## src/rtl/pb_conditioner_pkg.sv

```systemverilog
// Shared constants and helpers for push-button conditioning.
// The controller's round check reuses these helpers.
package pb_conditioner_pkg;

  localparam int unsigned PB_NBTN   = 20;
  localparam int unsigned PB_CODE_W = 5;

  // Lowest set index; returns 0 when the vector is empty.
  function automatic logic [PB_CODE_W-1:0] pb_prio_enc(input logic [PB_NBTN-1:0] v);
    logic [PB_CODE_W-1:0] enc;
    logic                 found;
    enc   = '0;
    found = 1'b0;
    for (int unsigned i = 0; i < PB_NBTN; i++) begin
      if (v[i] && !found) begin
        enc   = PB_CODE_W'(i);
        found = 1'b1;
      end
    end
    return enc;
  endfunction

  function automatic logic [PB_CODE_W-1:0] pb_popcount(input logic [PB_NBTN-1:0] v);
    logic [PB_CODE_W-1:0] cnt;
    cnt = '0;
    for (int unsigned i = 0; i < PB_NBTN; i++) begin
      cnt = cnt + PB_CODE_W'(v[i]);
    end
    return cnt;
  endfunction

endpackage

```

## src/rtl/pb_conditioner_debounce.sv

```systemverilog
// One button: two-flop synchronizer, debounce counter and stable level.
// rise marks the edge on which stable will go 0->1.
module pb_debounce_bit #(
  parameter int unsigned DB_CYCLES = 3
) (
  input  logic clk,
  input  logic rst,
  input  logic in,
  output logic stable,
  output logic rise
);

  localparam logic [3:0] CNT_MAX = 4'(DB_CYCLES - 1);

  logic       s1;
  logic       s2;
  logic [3:0] cnt;

  always_ff @(posedge clk or negedge rst) begin
    if (!rst) begin
      s1     <= 1'b0;
      s2     <= 1'b0;
      stable <= 1'b0;
      cnt    <= '0;
    end else begin
      s1 <= in;
      s2 <= s1;
      if (s2 == stable) begin
        cnt <= '0;
      end else if (cnt == CNT_MAX) begin
        stable <= s2;
        cnt    <= '0;
      end else begin
        cnt <= cnt + 4'd1;
      end
    end
  end

  always_comb begin
    rise = s2 & ~stable & (cnt == CNT_MAX);
  end

endmodule

```

## src/rtl/pb_conditioner.sv

```systemverilog
// Push-button conditioner: per-bit debounce, press strobe with encoded
// index, multi-press flag and a sticky held mask with its popcount.
module pb_conditioner
  import pb_conditioner_pkg::*;
#(
  parameter int unsigned NBTN      = PB_NBTN,
  parameter int unsigned DB_CYCLES = 3
) (
  input  logic                 clk,
  input  logic                 rst,
  input  logic [NBTN-1:0]      in,
  input  logic                 clr,
  output logic [NBTN-1:0]      stable,
  output logic                 strobe,
  output logic [PB_CODE_W-1:0] code,
  output logic                 multi,
  output logic [NBTN-1:0]      held,
  output logic [PB_CODE_W-1:0] count
);

  logic [NBTN-1:0] rise;

  for (genvar g = 0; g < NBTN; g++) begin : g_bit
    pb_debounce_bit #(
      .DB_CYCLES(DB_CYCLES)
    ) u_db (
      .clk   (clk),
      .rst   (rst),
      .in    (in[g]),
      .stable(stable[g]),
      .rise  (rise[g])
    );
  end

  // Registered from rise so strobe lines up with the first cycle stable shows 1.
  always_ff @(posedge clk or negedge rst) begin
    if (!rst) begin
      strobe <= 1'b0;
      code   <= '0;
      multi  <= 1'b0;
      held   <= '0;
    end else begin
      strobe <= |rise;
      multi  <= (pb_popcount(rise) > PB_CODE_W'(1));
      if (|rise) begin
        code <= pb_prio_enc(rise);
      end
      held <= (clr ? '0 : held) | rise;
    end
  end

  always_comb begin
    count = pb_popcount(held);
  end

endmodule
```

## config.mk

```make
export PLATFORM = asap7
export DESIGN_NAME = pb_conditioner
export DESIGN_NICKNAME = d
export VERILOG_FILES = /design/src/rtl/pb_conditioner_pkg.sv /design/src/rtl/pb_conditioner_debounce.sv /design/src/rtl/pb_conditioner.sv
export SDC_FILE = /design/constraint.sdc
export NUM_CORES = 1
export LEC_CHECK = 0
export BUFFER_PORTS_ARGS = -buffer_cell BUFx2_ASAP7_75t_R
export CAP_MARGIN = 25
export CORE_MARGIN = 2
export CORE_UTILIZATION = 55
export CORNER = WC
export CTS_CLUSTER_SIZE = 12
export DETAILED_ROUTE_END_ITERATION = 7
export PLACE_DENSITY = 0.8
export SETUP_SLACK_MARGIN = 40.0
export SYNTH_ARGS = -nofsm -noshare
export SYNTH_HDL_FRONTEND = slang
export SYNTH_SLANG_ARGS = --single-unit
export TNS_END_PERCENT = 1
```

## constraint.sdc

```tcl
# times in ps, capacitances in fF
create_clock -name clk -period 2770 [get_ports clk]
set_clock_uncertainty 15 [all_clocks]
set_input_delay 277 -clock clk [delete_from_list [all_inputs] [get_ports clk]]
set_output_delay 277 -clock clk [all_outputs]
set_load 3 [all_outputs]
```

==> flow_summary.json, run 1 <==
{
  "gp_routability_congestion": 0.561,
  "dr.pass1.iters": 4,
  "drt_iter0_drc": 127,
  "hold_buffers": 0,
  "grt_max_degree": 88,
  "rows": 54,
  "synthCells": 788,
  "worstSetupPathType": "flip-flop to primary output",
  "maxSlewViolCount": 0,
  "cts-buffers-inserted": 17,
  "dieArea_um2": 354,
  "netlist_area_um2": 121,
  "cp.arrival_ps": 1071,
  "grt_pass1_vias": 6473,
  "fin_hold_ws_ps": 44.4,
  "hold_viol_final": 0,
  "io_buffers": 74,
  "yosysSeqAreaShare_pct": 52.5,
  "grt_use_total_pct": 6.85,
  "cts.htree.levels": 4,
  "worst_slew_pin_slew_ps": 244,
  "dieHeight_um": 18.8,
  "syn_area_per_cell_um2": 0.153,
  "io_pins": 75,
  "vias_per_cell": 6.47,
  "drcViolationCount": 0,
  "power_density_nw_per_um2": 1630,
  "wl_m2_um": 723,
  "status": "completed",
  "wirelength_mm": 1.96,
  "ys_seq_elements": 167,
  "synth_cell_types": 37,
  "vias": 7203,
  "fin_util_pct": 63.7,
  "clock_sinks": 167,
  "dp.final_hpwl_mm": 1.50,
  "area_growth_pct": 13.5,
  "n_fill_cell": 1042,
  "ff2ff_path_depth": 12,
  "finalNetCount": 1036,
  "start_util_pct": 56.1,
  "crit_fanout": 2,
  "min_period_over_period_pct": 49.2,
  "path_clk_slew_ps": 26,
  "core-area_um2": 215,
  "slew_headroom_pct": 23.6,
  "placed_cells": 1082,
  "fmax_mhz": 734,
  "cp.required_ps": 2478,
  "synthArstFlopShare_pct": 100,
  "cts_tree": "done",
  "wire_per_inst_um": 1.76,
  "hold_class": "flip-flop to flip-flop",
  "holdPathStages": 1,
  "grt_pass1_wl_mm": 3.17,
  "ant_nets": 0,
  "final_cells": 1114,
  "clk_path_buf_depth": 2,
  "cts_resized": 0,
  "reg2reg_slack_ps": 1995,
  "rr_startpoint": "g_bit[1].u_db.cnt[0]$_DFF_PN0_",
  "final_layout_size_suffix_gt1_share_pct": 27.8,
  "post-cts-setup-buffer-count": 0,
  "die_x_um": 18.8,
  "insertion_delay_ps": 127,
  "layout_min_cycle_time_ps": 1363,
  "startpoint_type": "flip-flop",
  "peakVddDrop_uv": 1190,
  "min_from": "g_bit[7].u_db.s1$_DFF_PN0_",
  "antenna_cells": 0,
  "final_cell_mix": "DFFASRHQNx1 (167), TIEHIx1 (167), INVx1 (139)",
  "setup_viol": 0,
  "yosys_warnings": 1,
  "endpoint_kind": "primary output",
  "wl_m3_um": 998,
  "rsz0062_at_grt": "false",
  "synth_top_flop_cell": "DFFASRHQNx1",
  "min_to": "g_bit[7].u_db.s2$_DFF_PN0_",
  "p_leak_uw": 1.37,
  "wl_m4_um": 176,
  "clock-root-buffer": "BUFx4",
  "timing.rr.end": "multi$_DFF_PN0_",
  "grt_overflow_total": 0,
  "cap_violations": 0,
  "setup_tns_ps": 0
}
## per-layer routing
metal	GRT usage, %	up-vias	share of wire [%]
M2	15.9	4059	37
M1	-	2693	-
M6	0	0	0
M7	0	-	0
M5	1.97	0	3.0
M4	2.15	61	9.0
M3	13.6	390	51
## where the power goes
group / internal, µW / leakage [µW] / total, µW / switching (µW)
clock network: 23.6 / 0.0917 / 44.7 / 21.0
registers: 65.7 / 0.363 / 84.3 / 18.2
logic: 46.7 / 0.920 / 93.6 / 46.0
total: 136 / 1.37 / 223 / 85.2
## Yosys cell counts (7+ instances only)
cell / n / area (µm²)
DFFASRHQNx1: 167 / 63.3
INVx1: 139 / 6.08
AND3x1: 52 / 4.55
AND2x2: 48 / 4.20
BUFx2: 45 / 3.28
OAI21x1: 42 / 4.90
XOR2x2: 42 / 6.74
NAND2x1: 41 / 3.59
OR3x1: 30 / 2.62
AO21x1: 29 / 2.54
OA211x2: 21 / 2.45
FAx1: 20 / 4.08
OA21x2: 20 / 2.04
OR5x1: 16 / 1.87
INVx2: 13 / 0.758
BUFx3: 7 / 0.612
NOR2x1: 7 / 0.612
## critical path, cell delays in order, from the launching register on
cell and delay, ps:
DFFASRHQNx1 102, INVx1 38, FAx1 107, FAx1 83
INVx1 35, FAx1 89, INVx1 28, FAx1 75
INVx1 30, FAx1 95, AND2x2 54, FAx1 33
INVx1 31, FAx1 54, XOR2x2 55, BUFx2 37
## final cells by class
cell class / count / area [µm²] / area share (%)
Inverter: 153 / 6.91 / 5.05
Sequential cell: 167 / 63.3 / 46.2
Clock inverter: 10 / 0.875 / 0.639
Tap cell: 108 / 3.15 / 2.30
Tie cell: 167 / 7.30 / 5.34
Timing Repair Buffer: 76 / 5.66 / 4.13
Multi-Input combinational cell: 411 / 45.8 / 33.5
Clock buffer: 22 / 3.86 / 2.82
## worst max-delay path by stage
stage,from,to
after global placement,held[13]$_DFF_PN0_,count[3]
after CTS,held[1]$_DFF_PN0_,count[3]
after floorplan,held[13]$_DFF_PN0_,count[2]
after detailed placement,held[1]$_DFF_PN0_,count[3]
after global routing,held[1]$_DFF_PN0_,count[2]
final,held[1]$_DFF_PN0_,count[3]
## metrics by stage
step	total power, µW	cell area, µm²	setup WS, ps
finish	223	137	1407
global route	231	137	1345
CTS	224	137	1402
detailed placement	179	132	1538
global placement	178	132	1571
floorplan	169	128	1600
## registers in the layout, indices dropped and copies added (netlist names)
signal	cells
code	5
g_bit.u_db.cnt	80
g_bit.u_db.s1	20
g_bit.u_db.s2	20
g_bit.u_db.stable	20
held	20
multi	1
strobe	1
## cells by family after synthesis
kind of cell / count (synthesis) / synth area share (%)
simple gates: 224 / 17.6
fa+ha+maj: 23 / 3.71
xor+xnor: 47 / 6.25
buf+inv: 209 / 9.44
flops: 167 / 52.5
compound gates: 117 / 10.4
other cells: 1 / 0.0363
Note: power is estimated with default switching activity, not from simulation.
==> run 2: changes to the inputs <==
ABC_AREA = 1   (was not set)
clock period = 1260 ps   (was 2770 ps; I/O delays follow)
==> run 2 against run 1 <==
Sequential power rose by 110%; critical path depth rose by 1; total power rose by 150%; core utilization rose by 2.4 points; largest cell class unchanged; routed wire length rose by 1.7%; combinational power rose to 2.9 times the previous value; non-clock buffer count rose by 27; cell area rose by 4.6%.
==> flow_summary.json, run 2 <==
{
  "worstSetupPathType": "flip-flop to primary output",
  "hold_viol_final": 0,
  "wl_m4_um": 199,
  "hold_class": "input port to flip-flop",
  "multi_input_area_um2": 47.7,
  "synth_top_cells_by_area": "DFFASRHQNx1 (52%), INVx1 (6.4%), NAND2x1 (6.3%)",
  "final_layout_size_suffix_gt1_share_pct": 23.7,
  "worst_slew_pin_slew_ps": 264,
  "largest_reg_flops": 80,
  "cts_tree": "done",
  "m3_usage_pct": 14.2,
  "wirelength_mm": 1.99,
  "rsz0062_at_grt": "false",
  "status": "completed",
  "synth.top_cell.area_share_pct": 51.8,
  "netlist_area_um2": 122,
  "path_clk_slew_ps": 25,
  "setup_tns_ps": 0,
  "clock_sinks": 167,
  "grt_overflow_total": 0,
  "synth_comb_area_leader": "simple AND/OR/NAND/NOR gates",
  "area_growth_pct": 17.1,
  "power.total_uw": 553,
  "cp.arrival_ps": 1039,
  "start_util_pct": 56.5,
  "vias_per_cell": 6.11,
  "dp.final_hpwl_mm": 1.55,
  "grt_max_degree": 91,
  "final_cell_mix": "INVx1 (174), DFFASRHQNx1 (167), TIEHIx1 (167)",
  "setup_viol": 0,
  "busiest_layer": "M2",
  "yosys.area_share.simple_pct": 24.5,
  "cts.htree.levels": 4,
  "dieArea_um2": 358,
  "startpoint_type": "flip-flop",
  "regMostFlops": "g_bit.u_db.cnt",
  "min_period_over_period_pct": 93.6,
  "clock-root-buffer": "BUFx4",
  "placed_cell_area_um2": 136,
  "fmax_mhz": 848,
  "ant_nets": 0,
  "drt_iter0_drc": 237,
  "ys_seq_elements": 167,
  "maxSlewViolCount": 0,
  "regArea_um2": 63.3,
  "n_fill_cell": 1117,
  "synthArstFlopShare_pct": 100,
  "stdcell_area_um2": 143,
  "cp.required_ps": 1119,
  "power_density_nw_per_um2": 3860,
  "grt_use_total_pct": 6.94,
  "synth_commonest_cells": "INVx1 (178), DFFASRHQNx1 (167), NAND2x1 (88)",
  "dr.pass1.iters": 2,
  "vias": 7469,
  "yosysSeqAreaShare_pct": 51.8,
  "p_leak_uw": 1.35,
  "synth.largest_area_cell": "DFFASRHQNx1",
  "drcViolationCount": 0,
  "m2_usage_pct": 15.3,
  "gp_routability_congestion": 0.550,
  "grt_pass1_wl_mm": 3.31,
  "syn_area_per_cell_um2": 0.145,
  "grt_pass1_vias": 7015,
  "synthCells": 842,
  "core-area_um2": 217,
  "endpoint_kind": "primary output",
  "yosys_warnings": 1,
  "synth_top_flop_cell": "DFFASRHQNx1",
  "wl_m2_um": 702,
  "finalNetCount": 1145,
  "antenna_cells": 0,
  "io_pins": 75,
  "wire_per_inst_um": 1.63,
  "insertion_delay_ps": 127,
  "rows": 54,
  "final_common_cell": "INVx1",
  "gr-usage-m4_pct": 2.41,
  "synth_xor_area_share_pct": 3.67,
  "synth_fa_ha_area_share_pct": 3.45,
  "synth_most_common_cell": "INVx1",
  "clk_path_buf_depth": 2,
  "cap_violations": 0,
  "wl_m3_mm": 1.02,
  "peakVddDrop_uv": 2720,
  "layout_min_cycle_time_ps": 1180,
  "synth_compound_area_share_pct": 7.43,
  "cts-buffers-inserted": 17,
  "die_x_um": 18.9,
  "synth_cell_types": 41,
  "slew_headroom_pct": 17.4,
  "crit_fanout": 3,
  "dieHeight_um": 18.9,
  "io_buffers": 74
}
[run 2: cell types whose count changed after synthesis, sizes merged, moves of 19 or more]
cell and delta:
BUF -28, NAND2 +48, NOR2 +66, AND2 -23
OAI21 -28, INV +40, OR5 -19, OA211 -19
XOR2 -21
[run 2: critical path, stage by stage (launching register included)]
cell and delay [ps]:
DFFASRHQNx1 94, INVx2 28, FAx1 96, FAx1 96, INVx1 33, FAx1 76
INVx1 30, FAx1 84, INVx1 30, FAx1 88, AND2x2 50, FAx1 34
INVx1 29, FAx1 34, INVx1 27, XOR2x2 53, BUFx3 30
[run 2: layout make-up]
cell class	count	area share (%)
clock buffers	24	3.13
inverters	193	6.12
flip-flops and latches	167	44.2
well taps	108	2.20
repair buffers	103	5.38
multi-input cells	453	33.4
clock inverters	8	0.509
tie cells	167	5.10
[run 2: what timing repair did]
action / 4_1_cts / 5_1_grt
hold endpoints to repair: 20 / 8
hold buffers: 20 / 3
gates resized for setup: 0 / 5
setup buffers: 0 / 5
endpoints found under the setup margin: 0 / 2
[run 2: worst paths after layout]
path                                                 from                              to  slack (ps)  depth (start not counted)
max                                    held[11]$_DFF_PN0_                        count[3]          80                         16
min                                                 in[5]      g_bit[5].u_db.s1$_DFF_PN0_           9                          2
max reg2reg                g_bit[5].u_db.cnt[0]$_DFF_PN0_                 multi$_DFF_PN0_         466                         13
min reg2reg                   g_bit[19].u_db.s1$_DFF_PN0_     g_bit[19].u_db.s2$_DFF_PN0_          45                          1
max in group asynchronous                             rst  g_bit[0].u_db.cnt[3]$_DFF_PN0_        1011                          3
min in group asynchronous                             rst  g_bit[2].u_db.cnt[2]$_DFF_PN0_          18                          2
[run 2: metrics by stage]
step	cells	utilization, %	setup slack [ps]	hold WS [ps]
global route	1223	66.1	30.3	0.508
finish	1223	66.1	80.3	9.09
CTS	1215	65.8	65.7	3.33
global placement	1163	62.7	218	52.3
detailed placement	1163	62.7	201	52.7
floorplan	1008	-	253	52.2
[run 2: logic make-up after synthesis]
kind of cell | count (synthesis)
and+or+nand+nor | 313
buffers and inverters | 221
DFF | 167
AOI/OAI and AO/OA | 91
xor gates and xnor gates | 28
adders and majority gates | 21
other | 1
[run 2: where the power goes]
part,total [µW],switching (µW),internal (µW)
Clock,105,45.5,59.6
Combinational,273,151,121
Sequential,175,31.7,143
Total,553,228,324
[run 2: metal layers]
metal  up-vias  share of wire, %
M2        4141                35
M5           0               3.3
M1        2858                 -
M7           -                 0
M4          65                10
M6           0                 0
M3         405                51
==> run 3: changes to the inputs <==
--- a/config.mk
+++ b/config.mk
@@ -6,5 +6,5 @@
 export NUM_CORES = 1
 export LEC_CHECK = 0
-export ABC_AREA = 1
+export ABC_AREA = 0
 export BUFFER_PORTS_ARGS = -buffer_cell BUFx2_ASAP7_75t_R
 export CAP_MARGIN = 25
@@ -12,5 +12,4 @@
 export CORE_UTILIZATION = 55
 export CORNER = WC
-export CTS_CLUSTER_SIZE = 12
 export DETAILED_ROUTE_END_ITERATION = 7
 export PLACE_DENSITY = 0.8
--- a/constraint.sdc
+++ b/constraint.sdc
@@ -4,3 +4,3 @@
 set_input_delay 126 -clock clk [delete_from_list [all_inputs] [get_ports clk]]
 set_output_delay 126 -clock clk [all_outputs]
-set_load 3 [all_outputs]
+set_load 0.5 [all_outputs]
==> run 3 against run 2 <==
Clock power barely moved; via count fell by 1.5%; fmax rose by 0.32%; sequential share of layout area rose by 1.2 points; count of clock-buffer cells in the layout fell by 2; worst hold slack improved by 0.62 ps; largest cell class unchanged.
==> flow_summary.json, run 3 (same netlist as run 1, synthesis figures left out) <==
{
  "status": "completed",
  "dieHeight_um": 18.8,
  "fmax_mhz": 850,
  "start_util_pct": 56.1,
  "vias": 7359,
  "worstSetupPathType": "flip-flop to primary output",
  "grt_pass1_vias": 6644,
  "hold_viol_final": 0,
  "grt_pass1_wl_mm": 3.18,
  "cp.required_ps": 1119,
  "peakVddDrop_uv": 1800,
  "clock-root-buffer": "BUFx4",
  "hold_class": "input port to flip-flop",
  "largest_reg_flops": 80,
  "startpoint": "held[13]$_DFF_PN0_",
  "rsz0062_at_grt": "true",
  "setup_tns_ps": 0,
  "slew_headroom_pct": 19.5,
  "final_cell_mix": "DFFASRHQNx1 (167), TIEHIx1 (167), INVx1 (133)",
  "wire_per_inst_um": 1.73,
  "clock_sinks": 167,
  "rows": 54,
  "worst_slew_pin_slew_ps": 258,
  "io_pins": 75,
  "layout_min_cycle_time_ps": 1176,
  "final_layout_size_suffix_gt1_share_pct": 30.2,
  "dieArea_um2": 354,
  "cts-buffers-inserted": 17,
  "endpoint_kind": "primary output",
  "clk_path_buf_depth": 2,
  "insertion_delay_ps": 126,
  "path_clk_slew_ps": 26,
  "maxSlewViolCount": 0,
  "wirelength_mm": 1.97,
  "cts.htree.levels": 4,
  "wl_m2_um": 737,
  "finalNetCount": 1061,
  "setup_viol": 0,
  "vias_per_cell": 6.46,
  "crit_fanout": 2,
  "die_x_um": 18.8,
  "io_buffers": 74,
  "drt_iter0_drc": 179,
  "dp.final_hpwl_mm": 1.48,
  "layout_setup_ws_ps": 84.0,
  "grt_max_degree": 91,
  "p_leak_uw": 1.42,
  "drcViolationCount": 0,
  "rr_startpoint": "g_bit[1].u_db.cnt[0]$_DFF_PN0_",
  "min_from": "in[17]",
  "dr.pass1.iters": 4,
  "cp.arrival_ps": 1035,
  "cap_violations": 0,
  "power_density_nw_per_um2": 3450,
  "wl_m4_um": 179,
  "grt_use_total_pct": 6.87,
  "wl_m3_um": 994,
  "regMostFlops": "g_bit.u_db.cnt",
  "cts_tree": "done",
  "gp_routability_congestion": 0.556,
  "grt_overflow_total": 0,
  "min_period_over_period_pct": 93.3,
  "core-area_um2": 215,
  "top_layer": "M5",
  "ant_nets": 0,
  "startpoint_type": "flip-flop",
  "antenna_cells": 0,
  "area_growth_pct": 15.7,
  "place_ws_ps": 200
}
==> run 3: cell count changes in the layout (fill, tap and decap cells not counted), moves of 16 or more <==
cell / previous run / this run
OA211x2: 2 / 21
XOR2x2: 21 / 42
OR5x1: 0 / 16
OAI21x1: 14 / 42
AO21x1: 45 / 29
AND2x2: 26 / 48
AND4x1: 21 / 5
NOR2x1: 63 / 7
INVx1: 174 / 133
NAND2x1: 88 / 41
==> run 3: per-stage QoR <==
step           hold WS, ps  instance area [µm²]  instances  total power, µW  utilization (%)
3_5_place_dp          52.6                  132       1081              375             61.5
5_1_grt               1.56                  139       1139              502             64.9
4_1_cts               7.13                  139       1133              481             64.6
3_3_place_gp          52.3                  132       1081              371             61.5
6_report              9.71                  139       1139              482             64.9
2_1_floorplan         52.2                  128        954              354                -
==> run 3: final cells by class <==
cell class | instances | area (µm²)
Timing Repair Buffer | 101 | 7.52
Clock buffer | 22 | 4.13
Fill cell | 1107 | 75.5
Sequential cell | 167 | 63.3
Tie cell | 167 | 7.30
Clock inverter | 10 | 1.24
Multi-Input combinational cell | 411 | 45.8
Inverter | 153 | 7.00
Tap cell | 108 | 3.15
==> run 3: critical path, stage by stage, from the launching register on <==
cell         delay (ps)
DFFASRHQNx1         106
INVx2                28
FAx1                101
FAx1                 98
INVx1                32
FAx1                 77
INVx1                32
FAx1                 88
INVx1                30
FAx1                 81
AND2x2               47
FAx1                 30
INVx1                28
FAx1                 51
XOR2x2               52
BUFx2                29
==> run 3: path summary, 6_finish.rpt <==
kind | end | slack, ps | depth (start not counted)
worst max-delay path | count[3] | 84 | 15
worst min-delay path | g_bit[17].u_db.s1$_DFF_PN0_ | 10 | 2
worst max register to register | multi$_DFF_PN0_ | 473 | 12
worst min register to register | g_bit[7].u_db.s2$_DFF_PN0_ | 44 | 1
max in group asynchronous | g_bit[11].u_db.s1$_DFF_PN0_ | 980 | 3
min in group asynchronous | g_bit[1].u_db.cnt[2]$_DFF_PN0_ | 17 | 2
==> run 3: layer usage <==
metal,track usage (%),vias up
M6,0,0
M3,13.6,378
M1,-,2746
M7,0,-
M4,2.44,56
M2,15.9,4179
M5,1.79,0
==> run 3: report_power, final <==
| part | switching (µW) | internal [µW] | leakage (µW) |
|---|---|---|---|
| combinational | 85.1 | 105 | 0.953 |
| sequential | 40.4 | 144 | 0.363 |
| clock | 48.5 | 56.7 | 0.102 |
| total | 174 | 306 | 1.42 |
==> run 3: what timing repair did <==
item | 4_1_cts | 5_1_grt
hold buffers | 20 | 1
hold endpoints to repair | 20 | 1
setup buffers | 0 | 5
resized for setup | 0 | 7
setup endpoints to repair | 0 | 3
